--- config.mk ---
export PLATFORM = ihp-sg13g2
export DESIGN_NAME = pipelined_cpu
export DESIGN_NICKNAME = d
export VERILOG_FILES = /design/src/rtl/pipelined_cpu.sv
export SDC_FILE = /design/constraint.sdc
export NUM_CORES = 1
export LEC_CHECK = 0
export BUFFER_PORTS_ARGS = -buffer_cell sg13g2_buf_2
export CAP_MARGIN = 5
export CORE_ASPECT_RATIO = 1.5
export CORE_MARGIN = 24
export CORE_UTILIZATION = 62
export CTS_CLUSTER_SIZE = 7
export DETAILED_ROUTE_END_ITERATION = 12
export GPL_ROUTABILITY_DRIVEN = 0
export PLACE_DENSITY = 0.88
export SYNTH_ARGS = -nofsm -noshare
export SYNTH_HDL_FRONTEND = slang
export SYNTH_SLANG_ARGS = --single-unit
--- constraint.sdc ---
create_clock -name CLK -period 6.4 [get_ports CLK]
set_input_delay 0 -clock CLK [delete_from_list [all_inputs] [get_ports CLK]]
set_output_delay 0 -clock CLK [all_outputs]
set_load 0.01 [all_outputs]
--- src/rtl/pipelined_cpu.sv ---
// Four-stage (IF/ID/EX/WB) 16-bit CPU with internal program ROM, 16x16 register file
// and start/stop run control. Registers are exported on seg0..segf, the PC on led.
module pipelined_cpu (
   input  logic        CLK,
   input  logic        RSTN,
   input  logic        start,
   input  logic        stop,
   output logic [7:0]  led,
   output logic [15:0] seg0,
   output logic [15:0] seg1,
   output logic [15:0] seg2,
   output logic [15:0] seg3,
   output logic [15:0] seg4,
   output logic [15:0] seg5,
   output logic [15:0] seg6,
   output logic [15:0] seg7,
   output logic [15:0] seg8,
   output logic [15:0] seg9,
   output logic [15:0] sega,
   output logic [15:0] segb,
   output logic [15:0] segc,
   output logic [15:0] segd,
   output logic [15:0] sege,
   output logic [15:0] segf
);

   localparam logic [0:0] ST_IDLE = 1'b0;
   localparam logic [0:0] ST_RUN  = 1'b1;

   localparam logic [3:0] OP_NOP  = 4'h0;
   localparam logic [3:0] OP_ADD  = 4'h1;
   localparam logic [3:0] OP_SUB  = 4'h2;
   localparam logic [3:0] OP_AND  = 4'h3;
   localparam logic [3:0] OP_OR   = 4'h4;
   localparam logic [3:0] OP_SL   = 4'h5;
   localparam logic [3:0] OP_SR   = 4'h6;
   localparam logic [3:0] OP_LDI  = 4'h7;
   localparam logic [3:0] OP_JMP  = 4'hB;
   localparam logic [3:0] OP_BNZ  = 4'hC;
   localparam logic [3:0] OP_HALT = 4'hF;

   function automatic logic [15:0] rom_read(input logic [7:0] addr);
      case (addr)
         8'd0:    rom_read = 16'h7101;
         8'd1:    rom_read = 16'h720A;
         8'd2:    rom_read = 16'h7300;
         8'd3:    rom_read = 16'h1332;
         8'd4:    rom_read = 16'h2221;
         8'd5:    rom_read = 16'hC203;
         8'd6:    rom_read = 16'hF000;
         default: rom_read = '0;
      endcase
   endfunction

   logic [0:0]  state_q, state_d;
   logic [7:0]  pc_q, pc_d;
   logic [15:0] ifid_ir_q, ifid_ir_d;
   logic [7:0]  ifid_pc_q, ifid_pc_d;
   logic [3:0]  idex_op_q, idex_op_d;
   logic [3:0]  idex_rd_q, idex_rd_d;
   logic [15:0] idex_a_q, idex_a_d;
   logic [15:0] idex_b_q, idex_b_d;
   logic [7:0]  idex_imm_q, idex_imm_d;
   logic [7:0]  idex_pc_q, idex_pc_d;
   logic        exwb_we_q, exwb_we_d;
   logic [3:0]  exwb_rd_q, exwb_rd_d;
   logic [15:0] exwb_res_q, exwb_res_d;
   logic [15:0] regs_q [16];
   logic [15:0] regs_d [16];

   logic [3:0]  id_op, id_rd, id_ra, id_rt;
   logic [15:0] id_a, id_b;
   logic [15:0] ex_res;
   logic        ex_we, ex_taken, ex_halt, advance;

   // EX result / EX-WB bypass ----------------------------------------------------
   always_comb begin
      ex_res = '0;
      ex_we  = 1'b1;
      case (idex_op_q)
         OP_ADD:  ex_res = idex_a_q + idex_b_q;
         OP_SUB:  ex_res = idex_a_q - idex_b_q;
         OP_AND:  ex_res = idex_a_q & idex_b_q;
         OP_OR:   ex_res = idex_a_q | idex_b_q;
         OP_SL:   ex_res = idex_a_q << idex_b_q[3:0];
         OP_SR:   ex_res = idex_a_q >> idex_b_q[3:0];
         OP_LDI:  ex_res = {8'h00, idex_imm_q};
         default: ex_we  = 1'b0;
      endcase
      ex_taken = (idex_op_q == OP_JMP) || ((idex_op_q == OP_BNZ) && (idex_a_q != '0));
      ex_halt  = (idex_op_q == OP_HALT);

      id_op = ifid_ir_q[15:12];
      id_rd = ifid_ir_q[11:8];
      id_rt = ifid_ir_q[3:0];
      // BNZ tests rd, so rd is routed through the first operand port
      id_ra = (id_op == OP_BNZ) ? id_rd : ifid_ir_q[7:4];

      if (ex_we && (idex_rd_q == id_ra))
         id_a = ex_res;
      else if (exwb_we_q && (exwb_rd_q == id_ra))
         id_a = exwb_res_q;
      else
         id_a = regs_q[id_ra];

      if (ex_we && (idex_rd_q == id_rt))
         id_b = ex_res;
      else if (exwb_we_q && (exwb_rd_q == id_rt))
         id_b = exwb_res_q;
      else
         id_b = regs_q[id_rt];
   end

   // Pipeline advance, flush and run control -------------------------------------
   always_comb begin
      advance    = (state_q == ST_RUN) && !stop;
      state_d    = state_q;
      pc_d       = pc_q;
      ifid_ir_d  = ifid_ir_q;
      ifid_pc_d  = ifid_pc_q;
      idex_op_d  = idex_op_q;
      idex_rd_d  = idex_rd_q;
      idex_a_d   = idex_a_q;
      idex_b_d   = idex_b_q;
      idex_imm_d = idex_imm_q;
      idex_pc_d  = idex_pc_q;
      exwb_we_d  = 1'b0;
      exwb_rd_d  = exwb_rd_q;
      exwb_res_d = exwb_res_q;
      regs_d     = regs_q;

      if (exwb_we_q)
         regs_d[exwb_rd_q] = exwb_res_q;

      if ((state_q == ST_RUN) && stop)
         state_d = ST_IDLE;
      else if ((state_q == ST_IDLE) && start && !stop)
         state_d = ST_RUN;

      if (advance) begin
         exwb_we_d  = ex_we;
         exwb_rd_d  = idex_rd_q;
         exwb_res_d = ex_res;
         if (ex_halt || ex_taken) begin
            pc_d       = ex_halt ? idex_pc_q : idex_imm_q;
            state_d    = ex_halt ? ST_IDLE : state_q;
            ifid_ir_d  = '0;
            ifid_pc_d  = '0;
            idex_op_d  = OP_NOP;
            idex_rd_d  = '0;
            idex_a_d   = '0;
            idex_b_d   = '0;
            idex_imm_d = '0;
            idex_pc_d  = '0;
         end else begin
            pc_d       = pc_q + 8'd1;
            ifid_ir_d  = rom_read(pc_q);
            ifid_pc_d  = pc_q;
            idex_op_d  = id_op;
            idex_rd_d  = id_rd;
            idex_a_d   = id_a;
            idex_b_d   = id_b;
            idex_imm_d = ifid_ir_q[7:0];
            idex_pc_d  = ifid_pc_q;
         end
      end
   end

   always_ff @(posedge CLK) begin
      if (RSTN) begin
         state_q    <= ST_IDLE;
         pc_q       <= '0;
         ifid_ir_q  <= '0;
         ifid_pc_q  <= '0;
         idex_op_q  <= OP_NOP;
         idex_rd_q  <= '0;
         idex_a_q   <= '0;
         idex_b_q   <= '0;
         idex_imm_q <= '0;
         idex_pc_q  <= '0;
         exwb_we_q  <= 1'b0;
         exwb_rd_q  <= '0;
         exwb_res_q <= '0;
         for (int unsigned i = 0; i < 16; i++)
            regs_q[i] <= '0;
      end else begin
         state_q    <= state_d;
         pc_q       <= pc_d;
         ifid_ir_q  <= ifid_ir_d;
         ifid_pc_q  <= ifid_pc_d;
         idex_op_q  <= idex_op_d;
         idex_rd_q  <= idex_rd_d;
         idex_a_q   <= idex_a_d;
         idex_b_q   <= idex_b_d;
         idex_imm_q <= idex_imm_d;
         idex_pc_q  <= idex_pc_d;
         exwb_we_q  <= exwb_we_d;
         exwb_rd_q  <= exwb_rd_d;
         exwb_res_q <= exwb_res_d;
         for (int unsigned i = 0; i < 16; i++)
            regs_q[i] <= regs_d[i];
      end
   end

   assign led  = pc_q;
   assign seg0 = regs_q[0];
   assign seg1 = regs_q[1];
   assign seg2 = regs_q[2];
   assign seg3 = regs_q[3];
   assign seg4 = regs_q[4];
   assign seg5 = regs_q[5];
   assign seg6 = regs_q[6];
   assign seg7 = regs_q[7];
   assign seg8 = regs_q[8];
   assign seg9 = regs_q[9];
   assign sega = regs_q[10];
   assign segb = regs_q[11];
   assign segc = regs_q[12];
   assign segd = regs_q[13];
   assign sege = regs_q[14];
   assign segf = regs_q[15];

endmodule

; Word level (Yosys, flattened, before mapping)
; Cells that the tools add are included.
[totals]
reg_bits = 366
in_bits = 4
output_inout_bits = 264
word_cells = 116
[op_classes]
add_sub_neg = 3
n_lt_le_gt_ge = 4
eq_ne = 22
shift = 2
n_mux = 32
n_bitwise = 7
reduce_logical = 17
[op_table]
columns = operator, n
row1 = $bwmux W256, 1
row2 = $pmux W16 S7, 2
row3 = $mux W16, 12
row4 = $bmux W16 S4, 2
row5 = $demux W16 S4, 1
row6 = $mux W8, 5
row7 = $eq A8 B3 Y1 const B, 3
row8 = $add A16 B16 Y16, 1
row9 = $and A16 B16 Y16, 1
row10 = $eq A4 B3 Y1 const B, 4
row11 = $eq A4 B4 Y1, 4
row12 = $eq A4 B4 Y1 const B, 4
row13 = $eq A8 B2 Y1 const B, 2
row14 = $or A16 B16 Y16, 1
row15 = $reduce_bool A16 Y1, 1
row16 = $shl A16 B4 Y16, 1
row17 = $shr A16 B4 Y16, 1
row18 = $sub A16 B16 Y16, 1
row19 = $ge A5 B5 Y1 const B, 3
row20 = $not A4 Y5, 3
row21 = $mux W4, 3
row22 = $logic_and A1 B1 Y1, 10
row23 = $add A8 B1 Y8 const B, 1
row24 = $eq A4 B2 Y1 const B, 2
row25 = 11 further kinds, 18

; Logic depth before layout (Yosys ltp)
; Gate-level depths: netlist of run 1.
[depth]
word_depth = 9
depth_mapped = 18
ltp_nobuf = 13

; Worst setup path after synthesis of run 1
; OpenSTA, ideal clock, no wires.
[synth_path]
path_type = register -> register
from = register idex_op_q[1]
to = register idex_a_q[15]
setup_ns = 0.126
arrival_ns = 2.175
required_ns = 6.274
slack_ns = 4.099
path_stages_with_launch = 18
n_path_buf = 4
period_less_slack_ns = 2.301
path_cell_list = dfrbpq_1 > buf_4 > nor2b_2 > buf_4 > a21oi_1 > a221oi_1 > a21oi_1 > or3_1 > a221oi_1 > buf_4 > a221oi_1 > buf_4 > nor3_1 > or4_1 > nor3_1 > or4_1 > o21ai_1 > a21oi_1
[synth_via]
elab_chain_cells = 6
elab_cells_between_ends = 19
classes_between = 10 x eq/ne / 4 x mux / 5 x reduce/logical
[synth_rtl]
columns = element, line_no
row1 = start: declaration, 59  ; logic [3:0] idex_op_q, idex_op_d;
row2 = start signal: assignment, 191  ; idex_op_q <= idex_op_d;
row3 = $eq A4 B3 Y1 (tied with other cells), 80  ; case (idex_op_q)
row4 = $reduce_or A7 Y1 (no source line), --
row5 = $mux W1, 80
row6 = $logic_and A1 B1 Y1, 99  ; if (ex_we && (idex_rd_q == id_ra))
row7 = $mux W16, 99
row8 = $mux W16 (*), 144  ; if (ex_halt || ex_taken) begin
row9 = end signal: assignment, 193  ; idex_a_q <= idex_a_d;
row10 = end: declaration, 61  ; logic [15:0] idex_a_q, idex_a_d;
; Every way passes the cells marked *; elsewhere a longest branch is shown, timed or not.
; A chain may end at the register's enable or synchronous reset.

; Worst setup path after layout of run 1
[layout_path]
from = register idex_op_q[3]
to = register idex_b_q[15]
[layout_via]
elab_chain_cells = 6
elab_cells_between_ends = 19
classes_between = 10 x eq/ne / 4 x mux / 5 x reduce/logical
[layout_rtl]
columns = element, line_no
row1 = $eq A4 B3 Y1 (tied with other cells), 80
row2 = $reduce_or A7 Y1 (no source line), --
row3 = $mux W1, 80
row4 = $logic_and A1 B1 Y1, 106  ; if (ex_we && (idex_rd_q == id_rt))
row5 = $mux W16, 106
row6 = $mux W16 (*), 144
row7 = end signal: assignment, 194  ; idex_b_q <= idex_b_d;
row8 = end: declaration, 62  ; logic [15:0] idex_b_q, idex_b_d;
; Marked as above.

==> results of run 1 <==
## through the flow
stage	instances	hold WS (ns)	worst slack [ns]	util, %	power [mW]
after CTS	1971	0.1751	3.280	72.40	2.546
after global routing	1971	0.1898	2.950	72.40	2.619
after detailed placement	1917	0.1367	3.330	68.08	1.469
after global placement	1917	0.1324	3.520	68.08	1.468
final	1971	0.2041	3.217	72.40	2.568
after floorplan	2041	0.05872	4.099	-	1.479
## worst max path at each step
stage / startpoint / to / slack [ns]
after global routing: idex_op_q[2] / idex_b_q[15] / 2.95
final: idex_op_q[3] / idex_b_q[15] / 3.22
after CTS: idex_op_q[3] / idex_b_q[15] / 3.28
after floorplan: idex_op_q[1] / idex_a_q[15] / 4.10
after detailed placement: idex_op_q[3] / idex_a_q[14] / 3.33
after global placement: idex_op_q[2] / idex_a_q[14] / 3.52
## registers in the layout, summed over array words and instances, names as in the netlist
| name | count |
|---|---|
| seg3 | 16 |
| exwb_we_q | 1 |
| seg1 | 16 |
| idex_rd_q | 2 |
| seg0 | 16 |
| idex_a_q | 16 |
| seg2 | 16 |
| idex_imm_q | 5 |
| state_q | 1 |
| exwb_rd_q | 2 |
| idex_pc_q | 8 |
| ifid_ir_q | 11 |
| led | 8 |
| exwb_res_q | 16 |
| idex_op_q | 4 |
| idex_b_q | 16 |
| ifid_pc_q | 8 |
## repair_timing
action	4_1_cts	5_1_grt
hold buffers	3	0
setup endpoints to repair	0	0
resized for setup	0	0
hold endpoints to repair	12	0
## worst reg2reg max path, delay by kind of cell (launching register included)
| family | cells | stage delay, ns |
|---|---|---|
| simple gates | 6 | 1.14 |
| compound gates | 6 | 1.24 |
| xor+xnor | 1 | 0.26 |
| flops | 1 | 0.22 |
| buf+inv | 1 | 0.21 |
## cell families after synthesis
logic type             count (synthesis)
other                                  2
buffers and inverters                405
AND/OR/NAND/NOR                      594
AO/OA/AOI/OAI                        376
XOR/XNOR                              49
flip-flops                           162
multiplexers                         101
## area by class of cell
type | count | area (um^2)
Multi-Input combinational cell | 1120 | 12030
Sequential cell | 162 | 7936
Clock inverter | 2 | 10.89
Tie cell | 354 | 2569
Timing Repair Buffer | 243 | 1927
Clock buffer | 49 | 1504
Fill cell | 1527 | 9990
Inverter | 41 | 225.0
## cells in the mapped netlist
| cell type | count |
|---|---|
| a221oi_1 | 25 |
| and3_1 | 3 |
| buf_16 | 1 |
| xor2_1 | 15 |
| nand4_1 | 9 |
| tielo | 1 |
| a21o_1 | 22 |
| nor4_2 | 2 |
| buf_2 | 7 |
| buf_4 | 6 |
| mux2_1 | 59 |
| buf_1 | 350 |
| nand2_1 | 243 |
| nor3_2 | 3 |
| or4_1 | 9 |
| nor3_1 | 46 |
| tiehi | 1 |
| or3_1 | 1 |
| and2_1 | 25 |
| a22oi_1 | 66 |
| a21oi_1 | 184 |
| inv_1 | 40 |
| mux4_1 | 42 |
| nand3b_1 | 8 |
| nor2_1 | 130 |
| dfrbpq_1 | 162 |
| o21ai_1 | 79 |
| or2_1 | 14 |
| inv_2 | 1 |
| nor2b_1 | 8 |
| nand2_2 | 1 |
| nand3_1 | 55 |
| nor2b_2 | 1 |
| nand2b_1 | 21 |
| xnor2_1 | 34 |
| nor4_1 | 15 |
## routing by layer
metal   routed length [um]  track usage, %
Metal5                  77               0
Metal4                8692           2.942
Metal3               25820           19.16
Metal2               28910           36.45
## power by group through the flow
| stage | Clock, mW | Combinational (mW) | Sequential (mW) |
|---|---|---|---|
| 2_1_floorplan | 0 | 0.0899 | 1.39 |
| 3_3_place_gp | 0 | 0.0758 | 1.39 |
| 3_5_place_dp | 0 | 0.0770 | 1.39 |
| 4_1_cts | 1.09 | 0.0793 | 1.38 |
| 5_1_grt | 1.13 | 0.104 | 1.38 |
| 6_report | 1.09 | 0.0938 | 1.38 |
==> impl_results.md, run 1 <==
- Well Taps: 0
- Vias: 13500
- Slowest cell on crit path: a221oi_1
- Initial antenna violation count: 0
- Setup TNS Final: 0 ns
- Crit path max-delay family: compound AO/OA/AOI/OAI gates
- Worst Tran Pin Value: between 0.5 and 0.6 ns
- Ant. Diodes: 0
- WL per Instance: about 32 um
- Post-synthesis area per instance: 13.58 um^2
- Die Ht: 283.6 um
- Synthesis warning total: 1
- Commonest cells after routing, fill and taps aside: nand2_1 (243), tielo (192), a21oi_1 (184), buf_1 (165)
- Setup Skew: 0.009015 ns
- Gate power share: 3.7%
- Hold Path Stages: 3
- Flop2flop setup slack: 3.22 ns
- Final Cell Area: 26200 um^2
- Lkg Pwr: just under 800 nW
- Reg-to-reg startpoint: idex_op_q[3]
- Top Ports: 268
- Period utilisation layout: between 40 and 50%
- Starting DRT DRC Count: 1401
- TritonCTS Buffers: 49
- Setup violators final: 0
- Share of layout cells above drive strength 1: under 10%
- Area grow syn2layout: 14.21%
- Root Driver: buf_8
- Buf/Inv on CP: 1
- R2R cell count: 14
- Nets: 1975
- Synth top area share: around a third
- Clock network power share: between 40% and 50%
- Minimum clock period: 3.183 ns
- DR vias/cell: 6.851
- DRT Wirelength: about 63000 um
- Crit path DAT: roughly 3.4 ns
- DIE AREA: about 58000 um^2
- Hold endpoint: idex_a_q[15]
- RSZ-0062 raised after global routing: false
- Compound-Gate Fraction of Synth Area: 16.32%
- Area of the core: 36190 um^2
- Skew-Pair Late Insertion Delay: 0.37 ns
- Initial Util: 63.39%
- Leading post-synthesis cells by cell area: dfrbpq_1 (35%), buf_1 (11%), nand2_1 (7.7%)
- Residual DRC count: 0
- Yosys cell types: 36
- Status: finished with violations
- RR Endpoint: idex_b_q[15]
- Cell Int Power: 2.137 mW
- Area leader, netlist: dfrbpq_1
- Max-fanout violation count: 1
- FP Rows: 61
- Maximum Capacitance Violations: 0
- Clock Tree Buf Depth: 3
- Remaining Overflow, GRT: 0
- Sink Count: 162
- PD cells: slightly below 100 nW/um^2
- Post-synthesis cell count: 1689
- Highest clock rate: 314.2 MHz
- Critical path startpoint category: flip-flop
- Global-route wire length before repair: 94740 um
- VDD IR-drop max: 5.090 mV
- Crit path depth: 14
- Failing checks: fanout limit
- Sequential group share of total power: 53.8%
- Worst path cell trace: nor2_1 -> buf_1 -> a22oi_1 -> xnor2_1 -> a22oi_1 -> and3_1 -> a221oi_1 -> a221oi_1 -> nor3_1 -> or4_1 -> nor3_1 -> or4_1 -> o21ai_1 -> a21oi_1
- Post-synthesis xor/xnor area fraction: 3.101%
- Largest family of logic cells by synthesized area: simple AND/OR/NAND/NOR gates
- Clock-pin slew on the worst setup and hold paths: approximately 0.03 ns
- Pin count of the biggest net entering global routing: 17
- CP peak stage delay: 0.38 ns
- Endpoints failing hold: 0
- Hold path start: RSTN
- Vias in the first global route: roughly 13000
- Worst path required time: 6.64 ns
- Relative slew margins: 78.70%
- Switch share: 16.74%
- TritonRoute pass-1 iters: 7
- Setup crit end kind: flip-flop
- Post-synthesis mux area share: 11.64%
- Psw: about 0.43 mW
- Post-route ant nets: 0
- CP Class: flip-flop to flip-flop
- All-Layer GR Usage: approximately 14%
- Die X: 205.1 um
- Simple-gate share of the synthesized area: roughly a fifth
- Seq cells post-synth: 162
- Hold WC Path Type: primary input to flip-flop
- Max FO, Critical Path: 7
- Placed inst area: 24640 um^2
- Seq/Total Area, Yosys: 34.60%
- Buffers on Ports: 75
- HPWL after DPL: 46390 um
- Slew Limit Fails: 0
- Commonest non-fill, non-tap cell in the layout: nand2_1
- CTS tree: done
- H-Tree Depth: 5
- Post-CTS Setup Bufs: 0
- Cell Area, Synth: 22940 um^2
Power figures use the tool's default switching activity.
==> run 2, diff against run 1 <==
Settings changed: CORE_UTILIZATION 62 to 58, PLACE_DENSITY 0.88 to 0.83.
Clock period 6.4 ns to 3.2 ns, I/O delays scaled along.
==> run 2 against run 1 <==
  * The flow still finishes with violations (fanout limit)
  * Clock power up 100%
  * Combinational power up 94%
  * Worst hold slack better by 0.0019 ns
  * Cell count up 0.46%
  * Flip-flop and latch count unchanged
  * Sequential power up 100%
  * Largest cell class unchanged
==> impl_results.md, run 2 (synthesized netlist as in run 1, its figures left out) <==
- Root Driver: buf_8
- Flop2flop setup slack: 0.25 ns (-2.96 ns)
- All-Layer GR Usage: 12.24% (-1.9 points)
- Slowest cell on crit path: a221oi_1
- DIE AREA: 61340 um^2 (+5.5%)
- Slew Limit Fails: 0 (unchanged)
- Fin cells: 1980 (+0.46%)
- Max FO, Critical Path: 7 (unchanged)
- Setup Skew: 0.007071 ns (-0.001944 ns)
- Vias in the first global route: 12030 (-4.8%)
- VDD IR-drop max: 5.341 mV (+4.9%)
- Commonest non-fill, non-tap cell in the layout: nand2_1
- Hold Path Stages: 4 (+1)
- DR vias/cell: 6.448 (-5.9%)
- Placed cell count: 1926 (+0.47%)
- Clock-pin slew on the worst setup and hold paths: 0.03 ns (about the same)
- Crit path DAT: 3.20 ns (-0.23 ns)
- Buf/Inv on CP: 1 (unchanged)
- Top Ports: 268 (unchanged)
- Failing checks: fanout limit
- R2R cell count: 14 (unchanged)
- Die Ht: 291.6 um (+2.8%)
- Well Taps: 0 (unchanged)
- TritonRoute pass-1 iters: 5 (-2)
- Hold path start: start
- Post-route ant nets: 0 (unchanged)
- Setup TNS Final: 0 ns (unchanged)
- Pin count of the biggest net entering global routing: 17 (unchanged)
- Lkg Pwr: 913.2 nW (+16%)
- Period utilisation layout: 92.08% (+42 points)
- Share of layout cells above drive strength 1: 6.869% (+0.17 points)
- Maximum Capacitance Violations: 0 (unchanged)
- Remaining Overflow, GRT: 0 (unchanged)
- CTS tree: done
- Starting DRT DRC Count: 1246 (-11%)
- Wl on Metal2: 27950 um (-3.3%)
- TritonCTS Buffers: 49 (unchanged)
- Post-CTS Setup Bufs: 0 (unchanged)
- Most frequent cell on the critical path: a221oi_1
- Ant. Diodes: 0 (unchanged)
- Worst path cell trace: nor2_1 -> buf_1 -> nand2_2 -> a221oi_1 -> a21o_1 -> or3_1 -> a221oi_1 -> a221oi_1 -> nor3_1 -> nor4_2 -> nand3b_1 -> a221oi_1 -> a21oi_1 -> a21o_1
- Highest clock rate: 339.4 MHz (+8.0%)
- H-Tree Depth: 5 (unchanged)
- Crit path max-delay family: compound AO/OA/AOI/OAI gates
- Worst Tran Pin Value: 0.5447 ns (+0.01051 ns)
- Placed inst area: 24710 um^2 (+0.29%)
- Hold WC Path Type: primary input to flip-flop
- Die X: 210.4 um (+2.6%)
- Commonest cells after routing, fill and taps aside: nand2_1 (243), tielo (192), a21oi_1 (184), buf_1 (170)
- Initial Util: 59.38% (-4.0 points)
- Reg-to-reg startpoint: idex_op_q[3]
- Post-layout util: 68.01% (-4.4 points)
- Clock Tree Buf Depth: 3 (unchanged)
- Uppermost routed layer: Metal5
- Relative slew margins: 78.28% (-0.42 points)
- RR Endpoint: idex_a_q[14]
- Minimum clock period: 2.947 ns (-0.2360 ns)
- HPWL after DPL: 46390 um (about the same)
- Critical path startpoint category: flip-flop
- Nets: 1984 (+0.46%)
- Hold endpoint: state_q
- CP peak stage delay: 0.45 ns (+0.07 ns)
- Max-fanout violation count: 1 (unchanged)
- PD cells: 194.9 nW/um^2 (+99%)
- Area of the core: 38640 um^2 (+6.8%)
- WL Metal3: 24270 um (-6.0%)
- WL per Instance: 29.30 um (-9.0%)
- Area grow syn2layout: 14.53%
- Setup crit end kind: flip-flop
- Skew-Pair Late Insertion Delay: 0.37 ns (about the same)
- RSZ-0062 raised after global routing: false
- Setup violators final: 0 (unchanged)
- CP startpoint: idex_op_q[3]
- Residual DRC count: 0 (unchanged)
- CP Class: flip-flop to flip-flop
- Global-route wire length before repair: 87650 um (-7.5%)
- Buffers on Ports: 75 (unchanged)
- Final Cell Area: 26270 um^2 (+0.28%)
- FP Rows: 63 (+3.3%)
- Status: finished with violations
- DRT Wirelength: 58020 um (-8.6%)
- Metal4 Wirelength: 5781 um (-33%)
- Vias: 12770 (-5.5%)
- Initial antenna violation count: 0 (unchanged)
- Endpoints failing hold: 0 (unchanged)
- Sink Count: 162 (unchanged)
- Worst path required time: 3.46 ns (-3.18 ns)
==> run 2: cell types whose count changed in the layout (fill, tap and decap cells not counted) <==
cell,change
buf_2,+4
buf_1,+5
==> run 2: where the power goes <==
group / internal (mW) / switching (mW) / total, mW
clock network: 1.48 / 0.691 / 2.18
logic: 0.0385 / 0.144 / 0.182
registers: 2.75 / 0.00884 / 2.76
==> run 2: timing repair <==
item,4_1_cts,5_1_grt
endpoints found under the setup margin,0,0
hold buffers,3,0
hold endpoints to repair,26,0
gates resized for setup,0,0
==> run 2: how the worst max path moves through the flow <==
stage               cells after the start      endpoint  slack, ns
floorplan                              17  idex_a_q[15]       0.90
global placement                       14  idex_a_q[14]       0.49
detailed placement                     14  idex_a_q[14]       0.35
CTS                                    14  idex_a_q[14]       0.30
global route                           14  idex_a_q[14]      0.008
finish                                 14  idex_a_q[14]       0.25
==> run 2: per-stage QoR <==
step | hold WS [ns] | setup WS (ns) | total power [mW]
detailed placement | 0.1401 | 0.3458 | 2.939
CTS | 0.1738 | 0.2992 | 5.090
finish | 0.2060 | 0.2534 | 5.120
global route | 0.1903 | 0.008422 | 5.240
floorplan | 0.05872 | 0.8994 | 2.958
global placement | 0.1315 | 0.4877 | 2.938
==> run 2: cell type report <==
class                   instances  area (um^2)
fillers                      1837        12360
flip-flops and latches        162         7936
clock inverters                 2        10.89
multi-input cells            1120        12030
tie cells                     354         2569
repair buffers                252         1999
clock buffers                  49         1504
inverters                      41        225.0
==> run 2: worst register-to-register path, stage by stage, from the launching register on <==
cell	delay (ns)
dfrbpq_1	0.22
nor2_1	0.20
buf_1	0.21
nand2_2	0.13
a221oi_1	0.20
a21o_1	0.19
or3_1	0.13
a221oi_1	0.12
a221oi_1	0.45
nor3_1	0.19
nor4_2	0.17
nand3b_1	0.15
a221oi_1	0.25
a21oi_1	0.12
a21o_1	0.12
==> run 2: routing by layer <==
metal   vias to the layer above  global-route usage [%]
Metal2                     5958                   31.60
Metal4                        2                   1.778
Metal1                     6032                       -
Metal3                      775                   17.35
Metal5                        -                       0
==> run 3, diff against run 2 <==
--- a/config.mk
+++ b/config.mk
@@ -14,5 +14,7 @@
 export DETAILED_ROUTE_END_ITERATION = 12
 export GPL_ROUTABILITY_DRIVEN = 0
+export HOLD_SLACK_MARGIN = 0.08
 export PLACE_DENSITY = 0.83
+export SETUP_SLACK_MARGIN = 0.5
 export SYNTH_ARGS = -nofsm -noshare
 export SYNTH_HDL_FRONTEND = slang
==> constraint.sdc (replaced) <==
create_clock -name CLK -period 3.2 [get_ports CLK]
set_input_delay 0 -clock CLK [delete_from_list [all_inputs] [get_ports CLK]]
set_output_delay 0 -clock CLK [all_outputs]
set_load 0.02 [all_outputs]
==> run 3 against run 2 <==
  * The flow still finishes with violations (fanout limit)
  * Flip-flop and latch count unchanged
  * Clock skew is essentially flat
  * Register-to-register slack better by 0.33 ns
  * Worst hold slack lost 0.0025 ns
  * Critical path depth up 2
  * Wire length grew 0.67%
  * Highest routed layer unchanged
==> impl_results.md, run 3 (synthesized netlist as in run 1, its figures left out) <==
- Status: finished with violations
- Failing checks: fanout limit
- Period utilisation layout: 81.64% (-10 points)
- Max FO, Critical Path: 7 (unchanged)
- Lkg Pwr: 901.5 nW (-1.3%)
- CP Class: flip-flop to flip-flop
- Hold WC Path Type: primary input to flip-flop
- Hold Slack: 0.2034 ns (-0.002543 ns)
- DIE AREA: 61340 um^2 (unchanged)
- Setup Skew: 0.007234 ns (+0.0001637 ns)
- Wl on Metal2: 27810 um (-0.48%)
- HPWL after DPL: 46390 um (unchanged)
- Clock Tree Buf Depth: 3 (unchanged)
- FP Rows: 63 (unchanged)
- Placed inst area: 24710 um^2 (unchanged)
- Minimum clock period: 2.612 ns (-0.3341 ns)
- Clock-pin slew on the worst setup and hold paths: 0.03 ns (about the same)
- Slowest cell on crit path: nor4_2
- Initial Util: 59.38% (unchanged)
- VDD IR-drop max: 5.124 mV (-4.1%)
- Power, Total: 5.164 mW (+0.86%)
- Crit path DAT: 2.86 ns (-0.34 ns)
- Setup crit end kind: flip-flop
- Nets: 2008 (+1.2%)
- Final worst slack: 0.5875 ns (+0.3341 ns)
- Reg-to-reg startpoint: idex_b_q[0]
- Endpoints failing hold: 0 (unchanged)
- Starting DRT DRC Count: 1276 (+2.4%)
- Vias in the first global route: 12030 (unchanged)
- Crit path max-delay family: compound AO/OA/AOI/OAI gates
- Area grow syn2layout: 15.63%
- CTS tree: done
- Hold path start: start
- Slew Limit Fails: 0 (unchanged)
- Area of the core: 38640 um^2 (unchanged)
- Die X: 210.4 um (unchanged)
- Flop2flop setup slack: 0.59 ns (+0.33 ns)
- Fin cells: 2004 (+1.2%)
- Critical path startpoint category: flip-flop
- Well Taps: 0 (unchanged)
- CP startpoint: idex_b_q[0]
- Placement Setup Slack: 0.3458 ns (unchanged)
- Max-fanout violation count: 1 (unchanged)
- All-Layer GR Usage: 12.24% (unchanged)
- RSZ-0062 raised after global routing: false
- Global-route wire length before repair: 87650 um (unchanged)
- Crit path depth: 16 (+2)
- FILL cells: 1816 (-1.1%)
- CP peak stage delay: 0.24 ns (-0.21 ns)
- Relative slew margins: 78.27% (about the same)
- Setup crit end: idex_b_q[14]
- WL Metal3: 24290 um (about the same)
- Sink Count: 162 (unchanged)
- Worst path required time: 3.45 ns (about the same)
- Buffers on Ports: 75 (unchanged)
- Ant. Diodes: 0 (unchanged)
- Buf/Inv on CP: 3 (+2)
- Commonest non-fill, non-tap cell in the layout: nand2_1
- Metal4 Wirelength: 6198 um (+7.2%)
- Skew-Pair Late Insertion Delay: 0.37 ns (about the same)
- Setup TNS Final: 0 ns (unchanged)
- RR Endpoint: idex_b_q[14]
- Maximum Capacitance Violations: 0 (unchanged)
- Placed cell count: 1926 (unchanged)
- TritonCTS Buffers: 49 (unchanged)
- Residual DRC count: 0 (unchanged)
- R2R cell count: 16 (+2)
- Pin count of the biggest net entering global routing: 17 (unchanged)
- Final Cell Area: 26530 um^2 (+0.96%)
- Root Driver: buf_8
- Post-route ant nets: 0 (unchanged)
- Highest clock rate: 382.8 MHz (+13%)
- DR vias/cell: 6.457 (+0.14%)
- Setup violators final: 0 (unchanged)
- Remaining Overflow, GRT: 0 (unchanged)
- Worst path cell trace: buf_2 -> nor4_2 -> a22oi_1 -> xnor2_1 -> a22oi_1 -> and3_1 -> a221oi_1 -> a221oi_1 -> buf_2 -> nor3_2 -> nor4_2 -> nand3b_1 -> a221oi_1 -> buf_2 -> mux2_1 -> o21ai_1
- Worst Tran Pin Value: 0.5448 ns (+0.00005817 ns)
- Initial antenna violation count: 0 (unchanged)
- Vias: 12940 (+1.4%)
- TritonRoute pass-1 iters: 5 (unchanged)
- Commonest cells after routing, fill and taps aside: nand2_1 (243), tielo (192), buf_1 (185), a21oi_1 (183)
- Share of layout cells above drive strength 1: 7.735% (+0.87 points)
- H-Tree Depth: 5 (unchanged)
- Die Ht: 291.6 um (unchanged)
- WL per Instance: 29.14 um (-0.54%)
- PD cells: 194.7 nW/um^2 (about the same)
- Top Ports: 268 (unchanged)
- DRT Wirelength: 58400 um (+0.67%)
- Post-layout util: 68.66% (+0.65 points)
[run 3: cell types whose count changed in the layout (fill, tap and decap cells not counted), sizes merged]
cell  before  now
buf      298  322
[run 3: how the worst min path moves through the flow]
stage | end | slack, ns | cells past startpoint
after floorplan | state_q | 0.06 | 1
after global placement | state_q | 0.13 | 2
after detailed placement | state_q | 0.14 | 2
after CTS | state_q | 0.17 | 4
after global routing | state_q | 0.19 | 4
final | state_q | 0.20 | 4
[run 3: layout make-up]
type	instances	area (um^2)	area share, %
Tie cell	354	2569	9.685
Inverter	41	225.0	0.8482
Multi-Input combinational cell	1120	12090	45.56
Sequential cell	162	7936	29.92
Clock buffer	49	1504	5.670
Clock inverter	2	10.89	0.04104
Timing Repair Buffer	276	2195	8.276
[run 3: worst reg2reg max path, stage by stage, from the launching register on]
cell	delay, ns
dfrbpq_1	0.20
buf_2	0.13
nor4_2	0.24
a22oi_1	0.12
xnor2_1	0.18
a22oi_1	0.16
and3_1	0.17
a221oi_1	0.11
a221oi_1	0.16
buf_2	0.16
nor3_2	0.07
nor4_2	0.17
nand3b_1	0.14
a221oi_1	0.21
buf_2	0.13
mux2_1	0.10
o21ai_1	0.05
[run 3: power by group]
part           switching [mW]  internal (mW)  total, mW
combinational           0.187         0.0390      0.226
clock                   0.692           1.48       2.18
sequential            0.00878           2.75       2.76
total                   0.887           4.28       5.16
[run 3: repair_timing]
action,CTS,global route
hold buffers,3,0
gates resized for setup,1,13
setup endpoints to repair,14,19
hold endpoints to repair,32,0
pin swaps,1,14
setup buffers,1,23
[run 3: routing by layer]
layer	vias to the layer above	share of wire (%)	global-route usage, %
Metal1	6074	-	-
Metal2	6018	48	31.60
Metal3	833	42	17.35
Metal4	15	11	1.778
Metal5	-	0.18	0
